<file path="config.mk">
export PLATFORM = ihp-sg13g2
export DESIGN_NAME = whack_round_ctrl
export DESIGN_NICKNAME = d
export VERILOG_FILES = /design/src/rtl/whack_round_ctrl.sv
export SDC_FILE = /design/constraint.sdc
export NUM_CORES = 1
export LEC_CHECK = 0
export CAP_MARGIN = 25
export CORE_MARGIN = 20
export CORE_UTILIZATION = 55
export CTS_CLUSTER_DIAMETER = 150
export DETAILED_ROUTE_END_ITERATION = 7
export DONT_BUFFER_PORTS = 1
export PLACE_DENSITY = 0.77
export SLEW_MARGIN = 5
export SYNTH_ARGS = -nofsm -noshare
export SYNTH_HDL_FRONTEND = slang
export SYNTH_SLANG_ARGS = --single-unit
</file>
<file path="constraint.sdc">
create_clock -name clock -period 1.5 [get_ports clock]
set_input_delay 0.15 -clock clock [delete_from_list [all_inputs] [get_ports clock]]
set_output_delay 0.15 -clock clock [all_outputs]
set_load 0.01 [all_outputs]
</file>
<file path="src/rtl/whack_round_ctrl.sv">
// Round controller for a five-mole whack game: asks the RNG for a target, lights the mole,
// judges the player's press or timeout, and tracks score and misses until the game ends.
module whack_round_ctrl #(
  parameter int ON_TICKS   = 25000000,
  parameter int GAP_TICKS  = 5000000,
  parameter int MAX_MISSES = 3
) (
  input  logic       clock,
  input  logic       reset,
  input  logic       start,
  input  logic [4:0] target,
  input  logic [4:0] buttons,
  output logic       generateEn,
  output logic [4:0] mole,
  output logic [7:0] score,
  output logic [3:0] misses,
  output logic       hit_pulse,
  output logic       miss_pulse,
  output logic       game_over,
  output logic       busy
);

  localparam int TICK_MAX = (ON_TICKS > GAP_TICKS) ? ON_TICKS : GAP_TICKS;
  localparam int TW       = $clog2(TICK_MAX + 1);

  localparam logic [TW-1:0] ON_LAST    = TW'(ON_TICKS - 1);
  localparam logic [TW-1:0] GAP_LAST   = TW'(GAP_TICKS - 1);
  localparam logic [TW-1:0] WAIT_LAST  = TW'(1);
  localparam logic [TW-1:0] TICK_ONE   = TW'(1);
  localparam logic [3:0]    MISS_LIMIT = 4'(MAX_MISSES);

  typedef enum logic [2:0] {
    IDLE,
    REQ,
    WAIT_TGT,
    SHOW,
    GAP,
    OVER
  } state_t;

  state_t        state;
  logic          start_q;
  logic [4:0]    buttons_prev;
  logic [4:0]    press;
  logic [4:0]    safe_target;
  logic          target_onehot;
  logic          round_hit;
  logic          round_miss;
  logic [TW-1:0] on_timer;
  logic [TW-1:0] gap_timer;

  assign press         = buttons & ~buttons_prev;
  assign target_onehot = (target != 5'd0) && ((target & (target - 5'd1)) == 5'd0);
  assign safe_target   = target_onehot ? target : 5'b00001;

  // A press always decides the round, even on the cycle the mole would otherwise time out.
  assign round_hit  = (state == SHOW) && (press != 5'd0) && (press == mole);
  assign round_miss = (state == SHOW) &&
                      (((press != 5'd0) && (press != mole)) ||
                       ((press == 5'd0) && (on_timer == ON_LAST)));

  // start is registered once before the FSM looks at it, which puts the mole four edges
  // after the edge that first samples start.
  always_ff @(posedge clock) begin
    if (reset) begin
      state        <= IDLE;
      start_q      <= 1'b0;
      buttons_prev <= 5'b11111;
      on_timer     <= '0;
      gap_timer    <= '0;
      mole         <= 5'd0;
      score        <= 8'd0;
      misses       <= 4'd0;
      generateEn   <= 1'b0;
      hit_pulse    <= 1'b0;
      miss_pulse   <= 1'b0;
      game_over    <= 1'b0;
      busy         <= 1'b0;
    end else begin
      start_q      <= start;
      buttons_prev <= buttons;
      generateEn   <= 1'b0;
      hit_pulse    <= round_hit;
      miss_pulse   <= round_miss;

      if (round_hit && (score != 8'hFF)) begin
        score <= score + 8'd1;
      end
      if (round_miss && (misses != 4'hF)) begin
        misses <= misses + 4'd1;
      end

      case (state)
        IDLE: begin
          if (start_q) begin
            state      <= REQ;
            generateEn <= 1'b1;
            busy       <= 1'b1;
          end
        end

        REQ: begin
          state     <= WAIT_TGT;
          gap_timer <= '0;
        end

        WAIT_TGT: begin
          if (gap_timer == WAIT_LAST) begin
            mole      <= safe_target;
            state     <= SHOW;
            on_timer  <= '0;
            gap_timer <= '0;
          end else begin
            gap_timer <= gap_timer + TICK_ONE;
          end
        end

        SHOW: begin
          if (round_hit || round_miss) begin
            mole      <= 5'd0;
            state     <= GAP;
            on_timer  <= '0;
            gap_timer <= '0;
          end else begin
            on_timer <= on_timer + TICK_ONE;
          end
        end

        GAP: begin
          if (gap_timer == GAP_LAST) begin
            gap_timer <= '0;
            if (misses >= MISS_LIMIT) begin
              state     <= OVER;
              game_over <= 1'b1;
              busy      <= 1'b0;
            end else begin
              state      <= REQ;
              generateEn <= 1'b1;
            end
          end else begin
            gap_timer <= gap_timer + TICK_ONE;
          end
        end

        OVER: begin
          if (start_q) begin
            score      <= 8'd0;
            misses     <= 4'd0;
            game_over  <= 1'b0;
            busy       <= 1'b1;
            generateEn <= 1'b1;
            state      <= REQ;
          end
        end

        default: begin
          state <= IDLE;
          mole  <= 5'd0;
          busy  <= 1'b0;
        end
      endcase
    end
  end

endmodule

</file>
==> results of run 1 <==
## per-stage QoR
stage / util [%] / power [mW] / setup TNS [ns] / instance area, um^2
after floorplan: - / 3.37 / 0 / 9330
after global placement: 62.2 / 3.46 / -0.00697 / 9460
after detailed placement: 62.2 / 3.48 / -0.191 / 9460
after CTS: 67.0 / 4.94 / 0 / 10200
after global routing: 69.3 / 5.13 / -2.42 / 10500
final: 69.3 / 4.97 / -0.0930 / 10500
## layer usage
layer   GRT usage [%]  vias to the layer above  share of wire [%]
Metal5              0                        -                  0
Metal4              0                        0                4.3
Metal3           11.3                      112                 40
Metal2           20.9                     1958                 55
Metal1              -                     2264                  -
## placed cells by master, fill, tap and decap left out, types with 7 or more instances in the layout
master and count:
or3_1 28, nor2_2 10, nor2_1 38, tiehi 81
nand3_1 23, nor4_1 14, buf_1 70, nand2_1 27
o21ai_1 55, and3_1 10, a21oi_1 35, nor3_1 15
nor4_2 9, inv_1 41, and4_1 7, dfrbpq_1 75
nor2b_1 10, xor2_1 11, and2_1 11, buf_8 23
or4_1 8, buf_2 21, nand4_1 12, a21o_1 15
a221oi_1 7, xnor2_1 19, nand2b_1 8, dlygate4sd3_1 12
a21oi_2 12
## worst max-delay path: cells and delay by family (launching register included)
| family | cells | cell delay, ns |
|---|---|---|
| buf+inv | 2 | 0.20 |
| flops | 1 | 0.19 |
| compound gates | 3 | 0.36 |
| simple gates | 3 | 0.65 |
## state kept, by name, summed over array words and instances (netlist names)
| register | count |
|---|---|
| score | 8 |
| start_q | 1 |
| mole | 5 |
| hit_pulse | 1 |
| buttons_prev | 5 |
| on_timer | 25 |
| state | 3 |
| miss_pulse | 1 |
| misses | 4 |
| game_over | 1 |
| gap_timer | 25 |
| busy | 1 |
| generateEn | 1 |
## cell families (layout without fill, tap and decap cells)
kind of cell | Yosys count | count (layout)
simple gates | 240 | 240
compound gates | 127 | 127
flops | 81 | 81
buf+inv | 68 | 169
xor+xnor | 30 | 30
mux | 3 | 3
other cells | 1 | 81
## worst paths after layout
check / end / start / slack (ns)
max: on_timer[16] / on_timer[12] / -0.03
min reg2reg: score[7] / score[7] / 0.34
max reg2reg: on_timer[16] / on_timer[12] / -0.03
min: misses[3] / reset / 0.03
## repair_timing
action / in CTS / in global routing
hold buffers: 12 / 0
hold endpoints to repair: 22 / 0
gates resized for setup: 5 / 39
endpoints found under the setup margin: 31 / 61
pin swaps: 4 / 23
setup buffers: 4 / 20
## layout make-up
class                   count  area [um^2]  area share [%]
clock buffers              17          392            3.72
clock inverters            15         81.6           0.775
inverters                  26          142            1.34
multi-input cells         400         4280            40.6
flip-flops and latches     81         3980            37.8
tie cells                  81          588            5.58
repair buffers            111         1070            10.2
## where the power goes
group / internal (mW) / switching, mW / total (mW)
clock network: 0.834 / 0.604 / 1.44
logic: 0.210 / 0.311 / 0.520
registers: 2.98 / 0.0318 / 3.01
total: 4.03 / 0.947 / 4.97
==> key figures, run 1 <==
Clock network
  – CTS Root Cell: buf_4
  – CTS tree: built
  – Total CTS buffers: 17
  – Clock Latency Late Sink: 0.34 ns
  – Clk pin slew, worst setup/hold paths: 0.04 ns
  – CTS sink count: 81
  – CTS H-tree depth: 4
  – Bufs on Longest Clock Path: 2

Critical path
  – Startpoint types: flip-flop
  – CP peak stage delay: 0.26 ns
  – Nature of the critical path endpoint: flip-flop
  – R2R cell count: 8
  – WP data required: between 1.5 and 2 ns
  – Data arrival time of the worst path: between 1.5 and 2 ns
  – Type of the worst setup path: reg2reg
  – CP max-delay cell: or4_1
  – CP max FO: 5
  – CP cell instances: nand4_1 > or4_1 > or4_1 > a21oi_2 > a21o_2 > buf_2 > buf_8 > a21oi_2

Die
  – Core ar.: 15200 um^2
  – Starting Density: 57.5%
  – Tap Count: 0
  – I/O Pins: 35
  – Die area: about 28000 um^2
  – Die width: around 170 um
  – Std cell rows: 32
  – Die Ht: 166 um

Timing
  – Worst Setup Slack, final: -0.0255 ns
  – Final setup fails: 6
  – Max-fanout violation count: 1
  – Worst-Margin Slew: 0.280 ns
  – Final Hold Vio Count: 0
  – Final Max Tran Viols: 0
  – RSZ-0062 raised after global routing: true
  – Hold WS: 0.0296 ns
  – Post-layout min period: 1.53 ns
  – Clock Skew: just over 0.009 ns
  – Upper clock frequency limit: 656 MHz
  – Relative slew slack: approximately nine tenths
  – Final period utilization: 102%

Power
  – VDD IR max: roughly 0.012 V
  – Lkg Pwr: 347 nW
  – PD cells: 472 nW/um^2

Yosys
  – Largest family of logic cells by synthesized area: simple AND/OR/NAND/NOR gates
  – Sequential share of the synthesized area: 45.4%
  – Top cells by area, synth: dfrbpq_1 (45%), o21ai_1 (5.7%), a21oi_1 (4.2%), or3_1 (4.1%), nor2_1 (3.6%)
  – Mux contribution to synthesized area: less than 1%
  – Synth area leader: dfrbpq_1
  – Netlist cell types: 33
  – Top-count cell post-synth: dfrbpq_1
  – Synth Instances: 550
  – Post-synthesis compound-gate area fraction: about 15%
  – Top FF cell, synth: dfrbpq_1
  – XOR/XNOR share of the synthesized area: ~5%
  – Top cells by count, synth: dfrbpq_1 (81), o21ai_1 (55), nor2_1 (43), a21oi_1 (40)
  – Register bit total from synthesis: 81
  – Synthesized area per cell: 15.9 um^2
  – Cell area after synthesis: 8740 um^2
  – Simple-gate portion of the synthesized area: between 20 and 30%
  – Synthesis Warnings: 1
  – Area share of the largest cell type after synthesis: between 40% and 50%

Place
  – Pre-CTS WS: -0.0608 ns
  – Placer's final routability congestion estimate: 0.504
  – Port Buffer Count: 0
  – Post-DP HPWL: 12000 um
  – Placed Instances: 660

Drt
  – Iteration-0 DRC Markers: ~330
  – WL/cell: 22.1 um
  – Metal4 WL post-DR: 704 um
  – Total wire length: about 16000 um
  – Drt pass-1 iters: 4
  – Post-DRT Antenna Nets: 0
  – Metal2 Routed Length: 8960 um
  – Total number of vias: 4334
  – Vias/cell: roughly 5.9
  – DRC viols: 0
  – Metal3 wire length: roughly 6500 um

Hold path
  – Hold WC Path Type: in2reg
  – Worst Hold Depth: 2

Layout
  – Share of cells above drive strength 1: 12.0%
  – Fillers: 717
  – # nets final: 731
  – Fin cells: about 730
  – N_diodes: 0
  – Area growth from synthesis to layout: 20.5%

Status
  – Status: complete, but fails checks
  – Failing checks: fanout limit, setup timing

Global route
  – Gr ovfl total: 0
  – Initial antenna violation count: 0
  – Total Routing Usage GR: 7.77%
  – Largest net degree at the start of global routing: 20
  – First-pass GRT wire length: 25700 um
  – Vias in the first global route: 4211

Run
  – Max cap viols: 0
Power figures use the tool's default switching activity.
==> run 2: changes to the inputs <==
--- a/config.mk
+++ b/config.mk
@@ -5,6 +5,7 @@
 export SDC_FILE = /design/constraint.sdc
 export NUM_CORES = 1
 export LEC_CHECK = 0
+export ABC_AREA = 1
 export CAP_MARGIN = 25
 export CORE_MARGIN = 20
 export CORE_UTILIZATION = 55
==> constraint.sdc (replaced) <==
create_clock -name clock -period 1.4 [get_ports clock]
set_input_delay 0.14 -clock clock [delete_from_list [all_inputs] [get_ports clock]]
set_output_delay 0.14 -clock clock [all_outputs]
set_load 0.01 [all_outputs]
==> run 2 against run 1 <==
Net effect: the run still ends with fanout limit, setup timing unresolved; global-route usage is 1.5 points higher; die area is 8.6% lower; utilization increased by 17 points; wire length rose by 33%; maximum frequency down 15%; critical path type unchanged; largest cell class is now flip-flops and latches; largest power group unchanged.
==> key figures, run 2 <==
Global route
  – Initial antenna violation count: 0 (unchanged)
  – Vias in the first global route: 4547 (was 4211)
  – Total Routing Usage GR: 9.23% (was 7.77%)
  – First-pass GRT wire length: 27300 um (was 25700 um)
  – Gr ovfl total: 0 (unchanged)
  – Largest net degree at the start of global routing: 17 (was 20)

Timing
  – Upper clock frequency limit: 555 MHz (was 656 MHz)
  – Final Hold Vio Count: 0 (unchanged)
  – RSZ-0062 raised after global routing: true (unchanged)
  – Worst Setup Slack, final: -0.403 ns (was -0.0255 ns)
  – Clock Skew: 0.00932 ns (was 0.00918 ns)
  – Final Max Tran Viols: 0 (unchanged)
  – Worst-Margin Slew: 0.268 ns (was 0.280 ns)
  – Post-route setup TNS: -15.15 ns (was -0.0930 ns)
  – Final setup fails: 67 (was 6)
  – Max-fanout violation count: 1 (unchanged)
  – Post-layout min period: 1.80 ns (was 1.53 ns)
  – Relative slew slack: 89.3% (was 88.8%)
  – Final period utilization: 129% (was 102%)

Critical path
  – Critical Path End: mole[1] (was on_timer[16])
  – RR Endpoint: mole[1] (was on_timer[16])
  – WP data required: 1.61 ns (was 1.71 ns)
  – Nature of the critical path endpoint: flip-flop (unchanged)
  – R2R setup slack: -0.40 ns (was -0.03 ns)
  – Startpoint types: flip-flop (unchanged)
  – R2R cell count: 16 (was 8)
  – CP max FO: 6 (was 5)
  – Type of the worst setup path: reg2reg (unchanged)
  – Data arrival time of the worst path: 2.02 ns (was 1.74 ns)
  – Origin of the worst setup path: on_timer[3] (was on_timer[12])
  – R2R Path Start: on_timer[3] (was on_timer[12])

Yosys
  – Largest family of logic cells by synthesized area: simple AND/OR/NAND/NOR gates (unchanged)
  – Mux contribution to synthesized area: 0% (was 0.623%)
  – Top FF cell, synth: dfrbpq_1 (unchanged)
  – Post-synthesis compound-gate area fraction: 6.66% (was 14.8%)
  – Top cells by area, synth: dfrbpq_1 (51%), nor2_1 (8.7%), nor3_1 (6.5%), nand2_1 (6.0%), inv_1 (5.7%) (was dfrbpq_1 (45%), o21ai_1 (5.7%), a21oi_1 (4.2%), or3_1 (4.1%), nor2_1 (3.6%))
  – Netlist cell types: 27 (was 33)
  – Top-count cell post-synth: nor2_1 (was dfrbpq_1)
  – XOR/XNOR share of the synthesized area: 2.06% (was 4.98%)
  – Register bit total from synthesis: 81 (unchanged)
  – Simple-gate portion of the synthesized area: 33.4% (was 27.3%)
  – Synth Instances: 547 (was 550)
  – Area share of the largest cell type after synthesis: 51.1% (was 45.4%)
  – Sequential share of the synthesized area: 51.1% (was 45.4%)
  – Cell area after synthesis: 7760 um^2 (was 8740 um^2)
  – Synth area leader: dfrbpq_1 (unchanged)
  – Top cells by count, synth: nor2_1 (93), dfrbpq_1 (81), inv_1 (81), nand2_1 (64), nor3_1 (56) (was dfrbpq_1 (81), o21ai_1 (55), nor2_1 (43), a21oi_1 (40))
  – Synthesis Warnings: 1 (unchanged)
  – Synthesized area per cell: 14.2 um^2 (was 15.9 um^2)

Power
  – Reg power frac: 47.3% (was 60.6%)
  – VDD IR max: 0.00792 V (was 0.0122 V)
  – PD cells: 604 nW/um^2 (was 472 nW/um^2)
  – Clock Power Share: 22.6% (was 28.9%)
  – Total Power: 7.05 mW (was 4.97 mW)
  – Sw frac: 25.2% (was 19.0%)
  – Combinational cell fraction of total power: 30.0% (was 10.5%)
  – Switching power: 1.78 mW (was 947 uW)
  – Lkg Pwr: 213 nW (was 347 nW)
  – Internal power: 5.27 mW (was 4.03 mW)

Layout
  – Largest regs: gap_timer: 25 flops, on_timer: 25 flops, score: 8 flops (unchanged)
  – N_diodes: 0 (unchanged)
  – Area growth from synthesis to layout: 50.3% (was 20.5%)
  – Leading cell type in the layout, fill and taps excluded: buf_1 (was tiehi)
  – Most frequent cells in the layout: buf_1 (189), inv_1 (81), tiehi (81), dfrbpq_1 (77), nor2_1 (65) (was tiehi (81), dfrbpq_1 (75), buf_1 (70), o21ai_1 (55), inv_1 (41))
  – # nets final: 888 (was 731)
  – Post-layout util: 86.7% (was 69.3%)
  – Share of cells above drive strength 1: 22.5% (was 12.0%)
  – Final instance area: 11700 um^2 (was 10500 um^2)
  – Fillers: 404 (was 717)

Die
  – Std cell rows: 30 (was 32)
  – I/O Pins: 35 (unchanged)
  – Die width: 159 um (was 166 um)
  – Die area: 25200 um^2 (was 27600 um^2)
  – Die Ht: 159 um (was 166 um)
  – Tap Count: 0 (unchanged)
  – Starting Density: 57.7% (was 57.5%)
  – Core ar.: 13400 um^2 (was 15200 um^2)

Status
  – Status: complete, but fails checks (unchanged)
  – Failing checks: fanout limit, setup timing (unchanged)

Clock network
  – Bufs on Longest Clock Path: 2 (unchanged)
  – Clk pin slew, worst setup/hold paths: 0.04 ns (about the same)
  – Clock Latency Late Sink: 0.34 ns (about the same)
  – Total CTS buffers: 17 (unchanged)
  – CTS H-tree depth: 4 (unchanged)
  – CTS tree: built (unchanged)
  – CTS Root Cell: buf_4 (unchanged)
  – CTS sink count: 81 (unchanged)

Drt
  – Post-DRT Antenna Nets: 0 (unchanged)
  – DRC viols: 0 (unchanged)
  – Drt pass-1 iters: 5 (was 4)
  – Metal3 wire length: 7320 um (was 6530 um)
  – Iteration-0 DRC Markers: 415 (was 329)
  – Vias/cell: 5.90 (was 5.93)
  – Metal2 Routed Length: 11400 um (was 8960 um)
  – WL/cell: 24.3 um (was 22.1 um)
  – Metal4 WL post-DR: 2850 um (was 704 um)
  – Total number of vias: 5240 (was 4334)
  – Total wire length: 21600 um (was 16200 um)

Place
  – Post-DP HPWL: 11700 um (was 12000 um)
  – Cell Area, Placed: 9490 um^2 (was 9460 um^2)
  – Port Buffer Count: 0 (unchanged)
  – Pre-CTS WS: -0.310 ns (was -0.0608 ns)
  – Placer's final routability congestion estimate: 0.506 (was 0.504)

Hold path
  – Hold WC Path Type: in2reg (unchanged)
  – Worst Hold Depth: 3 (was 2)

Run
  – Max cap viols: 0 (unchanged)
run 2: what timing repair did:
| action | CTS | global route |
|---|---|---|
| pin swaps | 28 | 42 |
| hold endpoints to repair | 24 | 1 |
| setup buffers | 55 | 16 |
| hold buffers | 10 | 1 |
| resized for setup | 90 | 90 |
| endpoints found under the setup margin | 65 | 70 |
run 2: worst max-delay path, stage by stage, from the launching register on:
cell      delay [ns]
dfrbpq_1        0.19
nand3_1         0.09
buf_4           0.10
nor2_2          0.07
buf_1           0.11
nand4_1         0.14
buf_2           0.13
nand2_2         0.04
nor2_2          0.04
buf_2           0.08
buf_1           0.07
nor2_2          0.07
inv_2           0.06
nor2_2          0.11
inv_2           0.10
o21ai_1         0.17
a21oi_1         0.09
run 2: metrics by stage:
| stage | hold slack (ns) | cells |
|---|---|---|
| finish | 0.0293 | 888 |
| global route | -0.0135 | 888 |
| CTS | 0.0152 | 872 |
| detailed placement | 0.206 | 778 |
| global placement | 0.207 | 778 |
| floorplan | 0.230 | 627 |
run 2: logic make-up after synthesis:
kind of cell	after synthesis
simple gates	307
buf+inv	91
flops	81
compound gates	56
xor+xnor	11
other cells	1
run 2: routing by layer:
layer   part of all wire (%)  vias to the layer above  global-route usage, %
Metal3                    34                      423                   12.8
Metal2                    53                     2384                   24.8
Metal4                    13                       11                  0.875
Metal1                     -                     2422                      -
Metal5                  0.19                        -                      0
run 2: worst min path at each step:
stage          startpoint       endpoint  slack [ns]
3_3_place_gp        reset     miss_pulse        0.21
4_1_cts         target[3]        mole[3]        0.02
3_5_place_dp        reset  gap_timer[21]        0.21
2_1_floorplan       start        start_q        0.23
6_report        target[3]        mole[3]        0.03
5_1_grt         target[3]        mole[3]       -0.01
run 2: final cells by class:
| type | instances | area, um^2 | area share [%] |
|---|---|---|---|
| Tie cell | 81 | 588 | 5.04 |
| Clock buffer | 17 | 392 | 3.36 |
| Multi-Input combinational cell | 374 | 3830 | 32.9 |
| Clock inverter | 15 | 81.6 | 0.700 |
| Timing Repair Buffer | 238 | 2280 | 19.6 |
| Sequential cell | 81 | 3980 | 34.1 |
| Inverter | 82 | 510 | 4.37 |
run 2: power groups by stage:
| stage | Clock [mW] | Combinational (mW) | Sequential (mW) |
|---|---|---|---|
| finish | 1.60 | 2.12 | 3.33 |
| global route | 1.69 | 2.23 | 3.34 |
| CTS | 1.58 | 1.36 | 3.32 |
| detailed placement | 0 | 0.970 | 3.36 |
| global placement | 0 | 0.941 | 3.36 |
| floorplan | 0 | 0.546 | 3.37 |
==> run 3: changes to the inputs <==
--- a/config.mk
+++ b/config.mk
@@ -12,6 +12,7 @@
 export CTS_CLUSTER_DIAMETER = 150
 export DETAILED_ROUTE_END_ITERATION = 7
 export DONT_BUFFER_PORTS = 1
+export GPL_TIMING_DRIVEN = 0
 export PLACE_DENSITY = 0.77
 export SLEW_MARGIN = 5
 export SYNTH_ARGS = -nofsm -noshare
==> run 3 against run 2 <==
Net effect: the run still ends with fanout limit, setup timing unresolved; critical path depth down 5; count of clock-buffer cells in the layout stayed put; setup slack improved by 0.16 ns; utilization shrank 4.2 points; design area down 4.8%; wire length shrank 13%; register-to-register slack improved by 0.16 ns; clock skew shrank 0.0053 ns; via count fell by 12%; largest power group unchanged.
==> key figures, run 3 (synthesis results as in run 2) <==
Clock network
  – CTS tree: built (unchanged)
  – CTS sink count: 81 (unchanged)
  – Clk pin slew, worst setup/hold paths: 0.04 ns (about the same)
  – CTS Root Cell: buf_4 (unchanged)
  – Total CTS buffers: 17 (unchanged)
  – Clock Latency Late Sink: 0.34 ns (about the same)
  – CTS H-tree depth: 4 (unchanged)
  – Bufs on Longest Clock Path: 2 (unchanged)

Layout
  – Leading cell type in the layout, fill and taps excluded: buf_1 (unchanged)
  – Share of cells above drive strength 1: 33.5% (was 22.5%)
  – Most frequent cells in the layout: buf_1 (90), tiehi (81), inv_1 (71), nor2_1 (53), dfrbpq_1 (52) (was buf_1 (189), inv_1 (81), tiehi (81), dfrbpq_1 (77), nor2_1 (65))
  – Fillers: 462 (was 404)
  – Largest regs: gap_timer: 25 flops, on_timer: 25 flops, score: 8 flops (unchanged)
  – Area growth from synthesis to layout: 43.1% (was 50.3%)
  – N_diodes: 0 (unchanged)
  – # nets final: 786 (was 888)

Critical path
  – WP data required: 1.62 ns (was 1.61 ns)
  – CP peak stage delay: 0.20 ns (was 0.19 ns)
  – R2R Path Start: on_timer[4] (was on_timer[3])
  – CP max FO: 4 (was 6)
  – Data arrival time of the worst path: 1.87 ns (was 2.02 ns)
  – Type of the worst setup path: reg2reg (unchanged)
  – Nature of the critical path endpoint: flip-flop (unchanged)
  – CP max-delay cell: dfrbpq_2 (was dfrbpq_1)
  – CP cell instances: nand3_1 > nor2_2 > and3_1 > nand4_1 > nor3_2 > nand3_1 > buf_2 > nor3_2 > nand2_2 > nand2_2 > nor2b_2 (was nand3_1 > buf_4 > nor2_2 > buf_1 > nand4_1 > buf_2 > nand2_2 > nor2_2 > buf_2 > buf_1 > nor2_2 > inv_2 > nor2_2 > inv_2 > o21ai_1 > a21oi_1)
  – Origin of the worst setup path: on_timer[4] (was on_timer[3])
  – Startpoint types: flip-flop (unchanged)

Die
  – Die area: 25200 um^2 (unchanged)
  – Starting Density: 57.7% (unchanged)
  – Tap Count: 0 (unchanged)
  – I/O Pins: 35 (unchanged)
  – Std cell rows: 30 (unchanged)
  – Die width: 159 um (unchanged)
  – Die Ht: 159 um (unchanged)
  – Core ar.: 13400 um^2 (unchanged)

Timing
  – Post-route setup TNS: -11.05 ns (was -15.15 ns)
  – Final period utilization: 118% (was 129%)
  – Post-layout min period: 1.65 ns (was 1.80 ns)
  – Clock Skew: 0.00404 ns (was 0.00932 ns)
  – Upper clock frequency limit: 608 MHz (was 555 MHz)
  – Worst Setup Slack, final: -0.246 ns (was -0.403 ns)
  – RSZ-0062 raised after global routing: true (unchanged)
  – Worst-Margin Slew: 0.243 ns (was 0.268 ns)
  – Final Max Tran Viols: 0 (unchanged)
  – Max-fanout violation count: 1 (unchanged)
  – Relative slew slack: 90.3% (was 89.3%)
  – Final Hold Vio Count: 0 (unchanged)
  – Final setup fails: 66 (was 67)

Power
  – VDD IR max: 0.0101 V (was 0.00792 V)
  – PD cells: 602 nW/um^2 (was 604 nW/um^2)
  – Lkg Pwr: 235 nW (was 213 nW)

Drt
  – Iteration-0 DRC Markers: 403 (was 415)
  – Total number of vias: 4601 (was 5240)
  – DRC viols: 0 (unchanged)
  – Post-DRT Antenna Nets: 0 (unchanged)
  – Drt pass-1 iters: 5 (unchanged)
  – Total wire length: 18800 um (was 21600 um)
  – Vias/cell: 5.85 (was 5.90)
  – WL/cell: 23.9 um (was 24.3 um)

Place
  – Port Buffer Count: 0 (unchanged)
  – Placer's final routability congestion estimate: 0.507 (was 0.506)
  – Post-DP HPWL: 10000 um (was 11700 um)
  – Pre-CTS WS: -0.585 ns (was -0.310 ns)

Run
  – Max cap viols: 0 (unchanged)

Status
  – Failing checks: fanout limit, setup timing (unchanged)
  – Status: complete, but fails checks (unchanged)

Global route
  – Vias in the first global route: 4132 (was 4547)
  – Initial antenna violation count: 0 (unchanged)
  – Largest net degree at the start of global routing: 17 (unchanged)
  – Total Routing Usage GR: 8.88% (was 9.23%)
  – First-pass GRT wire length: 26300 um (was 27300 um)
  – Gr ovfl total: 0 (unchanged)

Hold path
  – Hold WC Path Type: in2reg (unchanged)
  – HP Start: target[1] (was target[3])
## run 3: layer usage
| metal | wire (um) | up-vias | GRT usage [%] |
|---|---|---|---|
| Metal3 | 6620 | 256 | 11.7 |
| Metal4 | 1490 | 2 | 0.196 |
| Metal1 | - | 2215 | - |
| Metal5 | 7 | - | 0 |
| Metal2 | 10700 | 2128 | 25.4 |
## run 3: area by class of cell
cell class / instances / area [um^2] / share of cell area, %
Multi-Input combinational cell: 374 / 3990 / 35.9
Clock inverter: 15 / 81.6 / 0.735
Tie cell: 81 / 588 / 5.29
Sequential cell: 81 / 4020 / 36.2
Clock buffer: 17 / 392 / 3.53
Buffer: 9 / 125 / 1.13
Timing Repair Buffer: 127 / 1380 / 12.4
Inverter: 82 / 530 / 4.77
## run 3: worst paths after layout
kind / end / cells past startpoint / slack [ns]
setup / recovery: on_timer[23] / 11 / -0.25
setup reg to reg: on_timer[23] / 11 / -0.25
hold / removal: mole[1] / 3 / 0.04
hold reg to reg: gap_timer[11] / 2 / 0.30
## run 3: timing repair
| item | CTS | global route |
|---|---|---|
| resized for setup | 171 | 90 |
| hold endpoints to repair | 8 | 0 |
| endpoints found under the setup margin | 68 | 68 |
| pin swaps | 61 | 65 |
| hold buffers | 8 | 0 |
| setup buffers | 83 | 36 |
## run 3: through the flow
stage	std cells	hold WS, ns	power [mW]	utilization, %	cell area, um^2
after global routing	786	0.0209	6.91	82.6	11100
after global placement	627	0.235	4.09	62.1	8350
after detailed placement	636	0.235	4.16	62.6	8420
after floorplan	627	0.230	3.91	-	8350
after CTS	753	0.00711	6.33	77.4	10400
final	786	0.0379	6.68	82.6	11100
## run 3: critical path, delay by kind of cell (launching register included)
family	cells	cell delay, ns
AND/OR/NAND/NOR	10	1.20
flip-flops	1	0.20
buffers and inverters	1	0.12
## run 3: power breakdown
part	switching, mW	total [mW]	internal [mW]
Sequential	0.0835	3.37	3.29
Combinational	0.905	1.76	0.858
Clock	0.654	1.55	0.894
Total	1.64	6.68	5.04
